==> src/rtl/node_tick_gen.sv <==
// node_tick_gen: sequences a network test run (node reset, traffic window,
// cooldown, done) and produces a per-node tick enable with a programmable
// period and phase for every node.

module node_tick_gen #(
    parameter int NUM_NODES       = 9,
    parameter int CNT_W           = 8,
    parameter int RESET_CYCLES    = 20,
    parameter int RUN_CYCLES      = 10000,
    parameter int COOLDOWN_CYCLES = 5000,
    parameter int DEFAULT_PERIOD  = 4
) (
    input  logic                         clk,
    input  logic                         reset,
    input  logic                         start,
    input  logic                         cfg_we,
    input  logic [$clog2(NUM_NODES)-1:0] cfg_node,
    input  logic [CNT_W-1:0]             cfg_period,
    input  logic [CNT_W-1:0]             cfg_phase,
    output logic                         cfg_err,
    output logic [NUM_NODES-1:0]         tick,
    output logic                         node_reset,
    output logic                         send,
    output logic                         busy,
    output logic                         done,
    output logic [31:0]                  run_cycle
);

    // A zero-length window would never terminate, so it is stretched to one cycle.
    localparam int RST_LEN  = (RESET_CYCLES    < 1) ? 1 : RESET_CYCLES;
    localparam int RUN_LEN  = (RUN_CYCLES      < 1) ? 1 : RUN_CYCLES;
    localparam int COOL_LEN = (COOLDOWN_CYCLES < 1) ? 1 : COOLDOWN_CYCLES;
    localparam int MAX_A    = (RST_LEN > RUN_LEN) ? RST_LEN : RUN_LEN;
    localparam int MAX_LEN  = (MAX_A > COOL_LEN) ? MAX_A : COOL_LEN;
    localparam int DUR_W    = $clog2(MAX_LEN + 1);

    localparam logic [DUR_W-1:0] RST_LAST  = DUR_W'(RST_LEN - 1);
    localparam logic [DUR_W-1:0] RUN_LAST  = DUR_W'(RUN_LEN - 1);
    localparam logic [DUR_W-1:0] COOL_LAST = DUR_W'(COOL_LEN - 1);
    localparam logic [CNT_W-1:0] PERIOD_RST = CNT_W'(DEFAULT_PERIOD);
    localparam logic [31:0]      RC_MAX     = '1;

    typedef enum logic [2:0] {
        IDLE,
        NRST,
        RUN,
        COOL,
        DONE
    } state_t;

    state_t                 state_q, state_d;
    logic [DUR_W-1:0]       durCnt_q, durCnt_d;
    logic [CNT_W-1:0]       period_q [NUM_NODES];
    logic [CNT_W-1:0]       period_d [NUM_NODES];
    logic [CNT_W-1:0]       phase_q  [NUM_NODES];
    logic [CNT_W-1:0]       phase_d  [NUM_NODES];
    logic [CNT_W-1:0]       count_q  [NUM_NODES];
    logic [CNT_W-1:0]       count_d  [NUM_NODES];
    logic [NUM_NODES-1:0]   tick_q, tick_d;
    logic                   nodeReset_q, send_q, busy_q, done_q, cfgErr_q;
    logic [31:0]            runCycle_q;

    logic                   cfgHit, cfgValid, cfgAccept, launch;
    logic                   activeQ, activeD;

    assign cfgHit    = (state_q == IDLE) && cfg_we;
    assign cfgValid  = (int'(cfg_node) < NUM_NODES) && (cfg_period != '0) &&
                       (cfg_phase < cfg_period);
    assign cfgAccept = cfgHit && cfgValid;
    assign launch    = (state_q == IDLE) && start;
    assign activeQ   = (state_q == NRST) || (state_q == RUN) || (state_q == COOL);
    assign activeD   = (state_d == NRST) || (state_d == RUN) || (state_d == COOL);

    // Sequencer next state: each timed state counts its own length from zero.
    always_comb begin
        state_d  = state_q;
        durCnt_d = durCnt_q;
        case (state_q)
            IDLE: begin
                if (start) begin
                    state_d  = NRST;
                    durCnt_d = '0;
                end
            end
            NRST: begin
                if (durCnt_q == RST_LAST) begin
                    state_d  = RUN;
                    durCnt_d = '0;
                end else begin
                    durCnt_d = durCnt_q + DUR_W'(1);
                end
            end
            RUN: begin
                if (durCnt_q == RUN_LAST) begin
                    state_d  = COOL;
                    durCnt_d = '0;
                end else begin
                    durCnt_d = durCnt_q + DUR_W'(1);
                end
            end
            COOL: begin
                if (durCnt_q == COOL_LAST) begin
                    state_d  = DONE;
                    durCnt_d = '0;
                end else begin
                    durCnt_d = durCnt_q + DUR_W'(1);
                end
            end
            DONE: begin
                state_d = IDLE;
            end
            default: begin
                state_d  = IDLE;
                durCnt_d = '0;
            end
        endcase
    end

    // Per-node config, phase counter and next tick; ticks use the post-write config.
    always_comb begin
        tick_d = '0;
        for (int i = 0; i < NUM_NODES; i++) begin
            period_d[i] = period_q[i];
            phase_d[i]  = phase_q[i];
            count_d[i]  = count_q[i];
            if (cfgAccept && (int'(cfg_node) == i)) begin
                period_d[i] = cfg_period;
                phase_d[i]  = cfg_phase;
            end
            if (launch) begin
                count_d[i] = '0;
            end else if (activeQ) begin
                if (count_q[i] >= period_q[i] - CNT_W'(1)) begin
                    count_d[i] = '0;
                end else begin
                    count_d[i] = count_q[i] + CNT_W'(1);
                end
            end
            tick_d[i] = activeD && (count_d[i] == phase_d[i]);
        end
    end

    // State, per-node registers and registered outputs; reset wins over everything.
    always_ff @(posedge clk) begin
        if (reset) begin
            state_q     <= IDLE;
            durCnt_q    <= '0;
            tick_q      <= '0;
            nodeReset_q <= 1'b0;
            send_q      <= 1'b0;
            busy_q      <= 1'b0;
            done_q      <= 1'b0;
            cfgErr_q    <= 1'b0;
            runCycle_q  <= '0;
            for (int i = 0; i < NUM_NODES; i++) begin
                period_q[i] <= PERIOD_RST;
                phase_q[i]  <= '0;
                count_q[i]  <= '0;
            end
        end else begin
            state_q     <= state_d;
            durCnt_q    <= durCnt_d;
            tick_q      <= tick_d;
            nodeReset_q <= (state_d == NRST);
            send_q      <= (state_d == RUN);
            busy_q      <= (state_d != IDLE);
            done_q      <= (state_d == DONE);
            cfgErr_q    <= cfgHit && !cfgValid;
            if (launch) begin
                runCycle_q <= '0;
            end else if ((state_q == RUN) && (runCycle_q != RC_MAX)) begin
                runCycle_q <= runCycle_q + 32'd1;
            end
            for (int i = 0; i < NUM_NODES; i++) begin
                period_q[i] <= period_d[i];
                phase_q[i]  <= phase_d[i];
                count_q[i]  <= count_d[i];
            end
        end
    end

    assign tick       = tick_q;
    assign node_reset = nodeReset_q;
    assign send       = send_q;
    assign busy       = busy_q;
    assign done       = done_q;
    assign cfg_err    = cfgErr_q;
    assign run_cycle  = runCycle_q;

endmodule

==> config.mk <==
export PLATFORM = ihp-sg13g2
export DESIGN_NAME = node_tick_gen
export DESIGN_NICKNAME = d
export VERILOG_FILES = /design/src/rtl/node_tick_gen.sv
export SDC_FILE = /design/constraint.sdc
export NUM_CORES = 1
export LEC_CHECK = 0
export ABC_AREA = 1
export BUFFER_PORTS_ARGS = -buffer_cell sg13g2_buf_4
export CAP_MARGIN = 10
export CORE_ASPECT_RATIO = 1.2
export CORE_UTILIZATION = 40
export CTS_BUF_LIST = sg13g2_buf_16
export CTS_CLUSTER_DIAMETER = 60
export DETAILED_ROUTE_END_ITERATION = 6
export GPL_TIMING_DRIVEN = 0
export PLACE_DENSITY_LB_ADDON = 0.1
export SKIP_LAST_GASP = 1
export SLEW_MARGIN = 20
export SYNTH_ARGS = -nofsm -noshare
export SYNTH_HDL_FRONTEND = slang
export SYNTH_SLANG_ARGS = --single-unit
==> constraint.sdc <==
create_clock -name clk -period 4.7 [get_ports clk]
set_input_delay 0.235 -clock clk [delete_from_list [all_inputs] [get_ports clk]]
set_output_delay 0.235 -clock clk [all_outputs]
set_load 0.05 [all_outputs]
==> flow_metrics.env, run 1 <==
export IMPL_status="complete, no violations"
export IMPL_cts_root_buffer="buf_16"
export IMPL_critPathSlowestCell="buf_1"
export IMPL_cts_sinks=278
export IMPL_criticalPathCategory="flip-flop to flip-flop"
export IMPL_skew_ns=0.00803
export IMPL_finalSetupViolCount=0
export IMPL_cts_clk_slew_worst_paths_ns=0.02
export IMPL_finalHoldViolCount=0
export IMPL_grt_pass1_wl_mm=98.1
export IMPL_ys_types=34
export IMPL_cp_slowest_stage_delay_ns=0.27
export IMPL_core_area_sq_um=71400
export IMPL_peakVddDrop_mv=2.90
export IMPL_antenna_found_initial=0
export IMPL_insertion_delay_ns=0.27
export IMPL_hold_slack_ns=0.181
export IMPL_synth_cells=2082
export IMPL_crit_path_end_kind="flip-flop"
export IMPL_cpMostUsedCell="nor3_2"
export IMPL_clockBufferDepth=3
export IMPL_hpwl_mm=50.9
export IMPL_metal4_length_mm=2.40
export IMPL_min_path_cells=3
export IMPL_hold_buffers=0
export IMPL_whs_endpoint="phase_q[0][42]$_SDFF_PP0_"
export IMPL_synth_seq_area_share_pct=46.9
export IMPL_die_area_sq_um=92700
export IMPL_place_congestion=0.494
export IMPL_die_h_um=330
export IMPL_mostFrequentLayoutCells="325 x nor2_1, 282 x inv_1, 278 x dfrbpq_1, 278 x tiehi, 248 x nand2_1"
export IMPL_via_per_inst=5.52
export IMPL_drive_gt1_share_pct=8.48
export IMPL_wl_metal2_mm=35.3
export IMPL_h_tree_depth=3
export IMPL_die_x_um=281
export IMPL_post_cts_setup_buffers=0
export IMPL_r2r_end="run_cycle[10]$_SDFFE_PP0P_"
export IMPL_drtAntennaViolNets=0
export IMPL_antennaDiodeCount=0
export IMPL_r2r_setup_slack_ns=1.72
export IMPL_p_leak_nw=2410
export IMPL_grt_max_degree=9
export IMPL_cts_repair_resized=0
export IMPL_track_usage_pct=9.26
export IMPL_portBuffers=55
export IMPL_fin_ws_ns=1.72
export IMPL_area_delta_synth_final_pct=21.4
export IMPL_drt_first_pass_iters=5
export IMPL_totalPowerFinal_mw=6.29
export IMPL_drt_iter0_drc=660
export IMPL_crit_chain="nand2_2 -> nor3_2 -> nand4_1 -> buf_4 -> nor3_2 -> nand4_1 -> buf_4 -> nor3_2 -> nand4_1 -> buf_4 -> nor3_2 -> nand4_1 -> nor3_2 -> nand3_1 -> buf_4 -> nand2_2 -> buf_8 -> buf_1 -> nand2_2 -> a21oi_2"
export IMPL_synth_avg_cell_area_sq_um=13.9
export IMPL_finalCriticalPeriod_ns=2.98
export IMPL_row_count=77
export IMPL_regToRegStartpoint="run_cycle[0]$_SDFFE_PP0P_"
export IMPL_final_common_cell="nor2_1"
export IMPL_tap_cells=0
export IMPL_place_ws_ns=1.53
export IMPL_drc=0
export IMPL_p_per_area_nw_per_um2=179
export IMPL_grt_ovfl_total=0
export IMPL_wl_per_cell_um=25.5
export IMPL_vias=14117
export IMPL_startpoint_type="flip-flop"
export IMPL_ys_seq_elements=278
export IMPL_arrival_ns=3.12
export IMPL_required_ns=4.84
export IMPL_fill_cells=4343
export IMPL_nNetsFinal=2560
export IMPL_finalWirelength_mm=65.2
export IMPL_min_delay_start="cfg_phase[2]"
export IMPL_netlist_area_sq_um=29000
export IMPL_ios=70
export IMPL_grt_pass1_vias=13983
export IMPL_fin_setup_tns_ns=0
export IMPL_fin_crit_sh_pct=63.3
export IMPL_cts_tree="built"
export IMPL_critical_path_peak_fanout=8
export IMPL_drv_fanout=0
export IMPL_cap_violations=0
export IMPL_r2r_cells=20
export IMPL_tightest_slew_ns=0.464
export IMPL_drv_slew=0
export IMPL_yosys_warnings=4
export IMPL_wl_metal3_mm=27.5
export IMPL_timing_fmax_mhz=336
export IMPL_slew_headroom_pct=81.5
export IMPL_cts_buffers=51
export IMPL_hp_class="input port to flip-flop"
export IMPL_rsz0062_at_grt="no"
export IMPL_start_util_pct=40.6
## state kept, by name, summed over array words and instances (netlist names)
signal,count
state_q,3
count_q,72
phase_q,72
cfg_err,1
send,1
period_q,72
run_cycle,32
node_reset,1
busy,1
durCnt_q,14
tick,9
## per-layer routing
layer	part of all wire (%)	track usage (%)	vias to the layer above
Metal1	-	-	7492
Metal2	54	23.4	6365
Metal3	42	14.0	258
Metal4	3.7	0.761	2
Metal5	0.014	0	-
## critical path: cells and delay by family (launching register included)
| kind | cells | cell delay [ns] |
|---|---|---|
| AOI/OAI and AO/OA | 1 | 0.08 |
| DFF | 1 | 0.23 |
| and+or+nand+nor | 13 | 1.70 |
| buffers and inverters | 6 | 0.84 |
## cell families after synthesis
family | Yosys count | share of synthesized area (%)
flops | 278 | 46.9
compound gates | 379 | 12.4
simple gates | 907 | 25.4
other cells | 1 | 0.0250
buf+inv | 388 | 8.76
xor+xnor | 129 | 6.45
## through the flow
| step | instance area [sq um] | utilization, % | instances |
|---|---|---|---|
| after floorplan | 31000 | - | 2359 |
| after global placement | 31800 | 44.6 | 2414 |
| after detailed placement | 32300 | 45.3 | 2483 |
| after CTS | 35200 | 49.3 | 2559 |
| after global routing | 35200 | 49.3 | 2559 |
| final | 35200 | 49.3 | 2559 |
## worst max-delay path by stage
| stage | from | to | slack, ns |
|---|---|---|---|
| 5_1_grt | state_q[2]$_SDFF_PP0_ | tick[6]$_SDFF_PP0_ | 1.50 |
| 3_5_place_dp | cfg_phase[0] | tick[6]$_SDFF_PP0_ | 1.53 |
| 2_1_floorplan | run_cycle[0]$_SDFFE_PP0P_ | run_cycle[24]$_SDFFE_PP0P_ | 2.39 |
| 4_1_cts | run_cycle[0]$_SDFFE_PP0P_ | run_cycle[10]$_SDFFE_PP0P_ | 1.73 |
| 6_report | run_cycle[0]$_SDFFE_PP0P_ | run_cycle[10]$_SDFFE_PP0P_ | 1.72 |
| 3_3_place_gp | cfg_phase[0] | tick[1]$_SDFF_PP0_ | 1.92 |
## final cells by class
cell class	instances	area (sq um)	share of cell area [%]
Timing Repair Buffer	124	1300	3.69
Tie cell	278	2020	5.73
Buffer	106	994	2.82
Clock inverter	15	129	0.366
Multi-Input combinational cell	1415	12800	36.5
Clock buffer	61	2770	7.86
Inverter	282	1550	4.39
Sequential cell	278	13600	38.7
## report_power, final
part	switching, mW	internal, mW
registers	0.00841	3.23
logic	0.210	0.0744
clock network	0.858	1.91
total	1.08	5.21
## cells in the mapped netlist
master      n  share of area, %
a21o_1     11              0.48
a21oi_1   159               5.0
a21oi_2    12              0.60
a221oi_1    2              0.10
a22oi_1    31               1.2
and2_1     22              0.69
and3_1      4              0.18
buf_1      67               1.7
buf_2      19              0.59
buf_4      15              0.75
buf_8       5              0.41
dfrbpq_1  278                47
inv_1     277               5.2
inv_2       4              0.10
inv_4       1             0.038
nand2_1   248               6.2
nand2_2    18              0.68
nand2b_1   57               1.8
nand2b_2    1             0.050
nand3_1    91               2.8
nand3b_1    6              0.26
nand4_1    11              0.41
nor2_1    325               8.1
nor2_2      4              0.15
nor2b_1    43               1.3
nor2b_2     6              0.26
nor3_1     59               1.8
nor3_2      6              0.34
nor4_1      4              0.15
o21ai_1   164               5.1
or2_1       2             0.063
tiehi       1             0.025
xnor2_1   102               5.1
xor2_1     27               1.4
Note: power is estimated with default switching activity, not from simulation.
==> run 2, diff against run 1 <==
- clock period: 4.7 -> 2.92 ns (I/O delays scaled with it)
==> flow_metrics.env, run 2 (same netlist as run 1, synthesis figures left out) <==
export IMPL_place_ws_ns=-0.164
export IMPL_clockBufferDepth=3
export IMPL_row_count=77
export IMPL_drive_gt1_share_pct=8.78
export IMPL_design_area_sq_um=35300
export IMPL_finalHoldViolCount=0
export IMPL_place_congestion=0.494
export IMPL_via_per_inst=5.49
export IMPL_grt_pass1_wl_mm=98.1
export IMPL_cts_sinks=278
export IMPL_startpoint_type="flip-flop"
export IMPL_fin_crit_sh_pct=93.6
export IMPL_timing_fmax_mhz=366
export IMPL_placed_cell_area_sq_um=32300
export IMPL_criticalPathCategory="flip-flop to flip-flop"
export IMPL_p_per_area_nw_per_um2=287
export IMPL_antenna_found_initial=0
export IMPL_layout_cells_non_filler=2562
export IMPL_hp_class="input port to flip-flop"
export IMPL_area_delta_synth_final_pct=21.6
export IMPL_die_x_um=281
export IMPL_wl_per_cell_um=25.4
export IMPL_fin_ws_ns=0.187
export IMPL_arrival_ns=2.88
export IMPL_rsz0062_at_grt="yes"
export IMPL_finalCoreUtilization_pct=49.4
export IMPL_hpwl_mm=50.9
export IMPL_drt_iter0_drc=696
export IMPL_drv_fanout=0
export IMPL_required_ns=3.06
export IMPL_h_tree_depth=3
export IMPL_finalSetupViolCount=0
export IMPL_cts_buffers=51
export IMPL_cap_violations=0
export IMPL_grt_pass1_vias=13980
export IMPL_drc=0
export IMPL_status="complete, no violations"
export IMPL_grt_ovfl_total=0
export IMPL_drtAntennaViolNets=0
export IMPL_mostFrequentLayoutCells="325 x nor2_1, 282 x inv_1, 278 x dfrbpq_1, 278 x tiehi, 248 x nand2_1"
export IMPL_reg_top3="count_q (72), period_q (72), phase_q (72)"
export IMPL_portBuffers=55
export IMPL_p_leak_nw=2410
export IMPL_die_area_sq_um=92700
export IMPL_drv_slew=0
export IMPL_vias=14057
export IMPL_peakVddDrop_mv=4.68
export IMPL_hold_buffers=0
export IMPL_die_h_um=330
export IMPL_antennaDiodeCount=0
export IMPL_multi_input_area_sq_um=12900
export IMPL_ios=70
export IMPL_track_usage_pct=9.26
export IMPL_core_area_sq_um=71400
export IMPL_start_util_pct=40.6
export IMPL_slew_headroom_pct=81.5
export IMPL_skew_ns=0.00792
export IMPL_cts_root_buffer="buf_16"
export IMPL_insertion_delay_ns=0.27
export IMPL_nNetsFinal=2563
export IMPL_cts_tree="built"
export IMPL_fill_cells=4335
export IMPL_critical_path_peak_fanout=8
export IMPL_layout_area_seq_sq_um=13600
export IMPL_cts_clk_slew_worst_paths_ns=0.02
export IMPL_numPlacedInstances=2483
export IMPL_final_common_cell="nor2_1"
export IMPL_tightest_slew_ns=0.464
export IMPL_drt_first_pass_iters=7
export IMPL_crit_path_end_kind="flip-flop"
export IMPL_tap_cells=0
export IMPL_grt_max_degree=9
export IMPL_finalCriticalPeriod_ns=2.73
export IMPL_finalWirelength_mm=65.2
## run 2: changes by cell type in the layout (fill, tap and decap cells not counted)
| cell | before | now |
|---|---|---|
| nor4_1 | 4 | 3 |
| buf_4 | 70 | 71 |
| nor3_1 | 59 | 58 |
| nor4_2 | 0 | 1 |
| nor3_2 | 6 | 7 |
| buf_1 | 136 | 133 |
| buf_2 | 19 | 23 |
| buf_8 | 5 | 6 |
## run 2: layout make-up
| type | instances | share of cell area (%) |
|---|---|---|
| buffer | 106 | 2.82 |
| clock buffer | 61 | 7.84 |
| clock inverter | 15 | 0.365 |
| inverter | 282 | 4.39 |
| multi-input combinational | 1415 | 36.5 |
| sequential | 278 | 38.6 |
| tie | 278 | 5.72 |
| timing repair buffer | 127 | 3.83 |
## run 2: repair_timing
item,CTS,global route
hold endpoints to repair,0,0
setup endpoints to repair,12,33
pin swaps,0,2
resized for setup,2,6
setup buffers,0,3
## run 2: worst paths after layout
check,startpoint,to,slack (ns),cells after the start
setup / recovery,run_cycle[0]$_SDFFE_PP0P_,run_cycle[10]$_SDFFE_PP0P_,0.19,21
hold / removal,cfg_phase[2],phase_q[0][42]$_SDFF_PP0_,0.09,3
setup reg to reg,run_cycle[0]$_SDFFE_PP0P_,run_cycle[10]$_SDFFE_PP0P_,0.19,21
hold reg to reg,period_q[0][24]$_SDFFE_PP0P_,period_q[0][24]$_SDFFE_PP0P_,0.30,2
## run 2: critical path, stage by stage, from the launching register on
cell      delay (ns)
dfrbpq_1        0.23
nand2_2         0.09
nor3_2          0.14
nand4_1         0.11
buf_4           0.12
nor3_2          0.08
nand4_1         0.10
buf_4           0.11
nor3_2          0.10
nand4_1         0.14
buf_4           0.12
nor3_2          0.11
buf_8           0.11
nand4_1         0.14
nor3_2          0.16
nand3_1         0.11
buf_4           0.13
nand2_2         0.07
buf_8           0.09
buf_2           0.18
nand2_2         0.08
a21oi_2         0.07
## run 2: power breakdown
group / switching [mW] / total, mW / internal [mW]
Sequential: 0.0136 / 5.22 / 5.20
Combinational: 0.339 / 0.460 / 0.121
Clock: 1.38 / 4.45 / 3.07
## run 2: layer usage
layer   share of wire (%)  wire length [um]  track usage (%)
Metal2                 54             35000             23.4
Metal5              0.020                13                0
Metal3                 42             27400             14.0
Metal4                4.3              2790            0.761
## run 2: stage by stage
stage	TNS [ns]	power [mW]	hold slack, ns
4_1_cts	0	10.2	0.0459
2_1_floorplan	0	5.53	0.256
3_5_place_dp	-1.92	5.71	0.297
5_1_grt	-0.00244	10.4	0.0710
6_report	0	10.1	0.0919
3_3_place_gp	0	5.69	0.293
==> run 3, diff against run 2 <==
- clock period: 2.92 -> 3.18 ns (I/O delays scaled with it)
==> flow_metrics.env, run 3 (same netlist as run 1, synthesis figures left out) <==
export IMPL_required_ns=3.32
export IMPL_nNetsFinal=2560
export IMPL_peakVddDrop_mv=4.28
export IMPL_cap_violations=0
export IMPL_drt_iter0_drc=657
export IMPL_hold_buffers=0
export IMPL_start_util_pct=40.6
export IMPL_critPathSlowestCell="buf_1"
export IMPL_grt_pass1_vias=13983
export IMPL_arrival_ns=3.12
export IMPL_reg_top3="count_q (72), period_q (72), phase_q (72)"
export IMPL_antennaDiodeCount=0
export IMPL_critical_path_peak_fanout=8
export IMPL_wl_per_cell_um=25.5
export IMPL_crit_path_end_kind="flip-flop"
export IMPL_drv_fanout=0
export IMPL_place_congestion=0.494
export IMPL_mostFrequentLayoutCells="325 x nor2_1, 282 x inv_1, 278 x dfrbpq_1, 278 x tiehi, 248 x nand2_1"
export IMPL_finalCoreUtilization_pct=49.3
export IMPL_cp_slowest_stage_delay_ns=0.27
export IMPL_fin_setup_tns_ns=0
export IMPL_drtAntennaViolNets=0
export IMPL_finalCriticalPeriod_ns=2.98
export IMPL_cts_root_buffer="buf_16"
export IMPL_slew_headroom_pct=81.5
export IMPL_cts_clk_slew_worst_paths_ns=0.02
export IMPL_cts_sinks=278
export IMPL_final_common_cell="nor2_1"
export IMPL_fin_crit_sh_pct=93.6
export IMPL_cts_tree="built"
export IMPL_vias=14113
export IMPL_tightest_slew_ns=0.464
export IMPL_die_area_sq_um=92700
export IMPL_path_buf_inv=6
export IMPL_path_delay_family="simple AND/OR/NAND/NOR gates"
export IMPL_drive_gt1_share_pct=8.52
export IMPL_skew_ns=0.00802
export IMPL_finalHoldViolCount=0
export IMPL_ios=70
export IMPL_cpMostUsedCell="nor3_2"
export IMPL_core_area_sq_um=71400
export IMPL_finalWirelength_mm=65.2
export IMPL_p_leak_nw=2410
export IMPL_track_usage_pct=9.26
export IMPL_drt_first_pass_iters=5
export IMPL_criticalPathCategory="flip-flop to flip-flop"
export IMPL_die_x_um=281
export IMPL_finalSetupViolCount=0
export IMPL_hold_slack_ns=0.105
export IMPL_fill_cells=4343
export IMPL_grt_ovfl_total=0
export IMPL_rsz0062_at_grt="no"
export IMPL_status="complete, no violations"
export IMPL_antenna_found_initial=0
export IMPL_die_h_um=330
export IMPL_h_tree_depth=3
export IMPL_clockBufferDepth=3
export IMPL_tap_cells=0
export IMPL_p_per_area_nw_per_um2=264
export IMPL_cts_buffers=51
export IMPL_area_delta_synth_final_pct=21.4
export IMPL_row_count=77
export IMPL_via_per_inst=5.52
export IMPL_startpoint_type="flip-flop"
export IMPL_timing_fmax_mhz=336
export IMPL_portBuffers=55
export IMPL_grt_pass1_wl_mm=98.1
export IMPL_insertion_delay_ns=0.27
export IMPL_hpwl_mm=50.9
export IMPL_drv_slew=0
export IMPL_crit_chain="nand2_2 -> nor3_2 -> nand4_1 -> buf_4 -> nor3_2 -> nand4_1 -> buf_4 -> nor3_2 -> nand4_1 -> buf_4 -> nor3_2 -> nand4_1 -> nor3_2 -> nand3_1 -> buf_4 -> nand2_2 -> buf_8 -> buf_1 -> nand2_2 -> a21oi_2"
export IMPL_grt_max_degree=9
export IMPL_drc=0
export IMPL_hp_class="input port to flip-flop"
-- run 3: cell types whose count changed in the layout (fill, tap and decap cells not counted), sizes merged --
cell / before / now
buf: 294 / 291
-- run 3: final timing paths --
path | to | depth (start not counted) | from | slack (ns)
max | run_cycle[10]$_SDFFE_PP0P_ | 20 | run_cycle[0]$_SDFFE_PP0P_ | 0.20
min | phase_q[0][42]$_SDFF_PP0_ | 3 | cfg_phase[2] | 0.10
max reg2reg | run_cycle[10]$_SDFFE_PP0P_ | 20 | run_cycle[0]$_SDFFE_PP0P_ | 0.20
min reg2reg | period_q[0][55]$_SDFFE_PP0P_ | 2 | period_q[0][55]$_SDFFE_PP0P_ | 0.30
-- run 3: metal layers --
layer / wire (um) / GRT usage (%)
Metal2: 35300 / 23.4
Metal3: 27500 / 14.0
Metal4: 2390 / 0.761
Metal5: 9 / 0
-- run 3: worst min-delay path, stage by stage --
cell	delay, ns
buf_4	0.07
nand2_1	0.05
a21oi_1	0.06
-- run 3: what timing repair did --
action	4_1_cts	5_1_grt
gates resized for setup	0	1
setup buffers	0	0
endpoints found under the setup margin	0	1
-- run 3: power by group --
part	switching [mW]	total, mW	internal, mW
Clock	1.27	4.08	2.82
Combinational	0.311	0.421	0.110
Sequential	0.0124	4.79	4.78
-- run 3: area by class of cell --
type / count / area [sq um] / share of cell area, %
plain buffers: 106 / 994 / 2.82
clock buffers: 61 / 2770 / 7.86
clock inverters: 15 / 129 / 0.366
inverters: 282 / 1550 / 4.39
multi-input cells: 1415 / 12800 / 36.5
flip-flops and latches: 278 / 13600 / 38.7
tie cells: 278 / 2020 / 5.73
repair buffers: 124 / 1300 / 3.69
-- run 3: per-stage QoR --
step | cells | area [sq um] | setup slack, ns | total power, mW
final | 2559 | 35200 | 0.204 | 9.30
after global routing | 2559 | 35200 | 0.0416 | 9.53
after global placement | 2414 | 31800 | 0.480 | 5.23
after detailed placement | 2483 | 32300 | 0.0828 | 5.25
after CTS | 2559 | 35200 | 0.210 | 9.34
after floorplan | 2359 | 31000 | 0.870 | 5.08
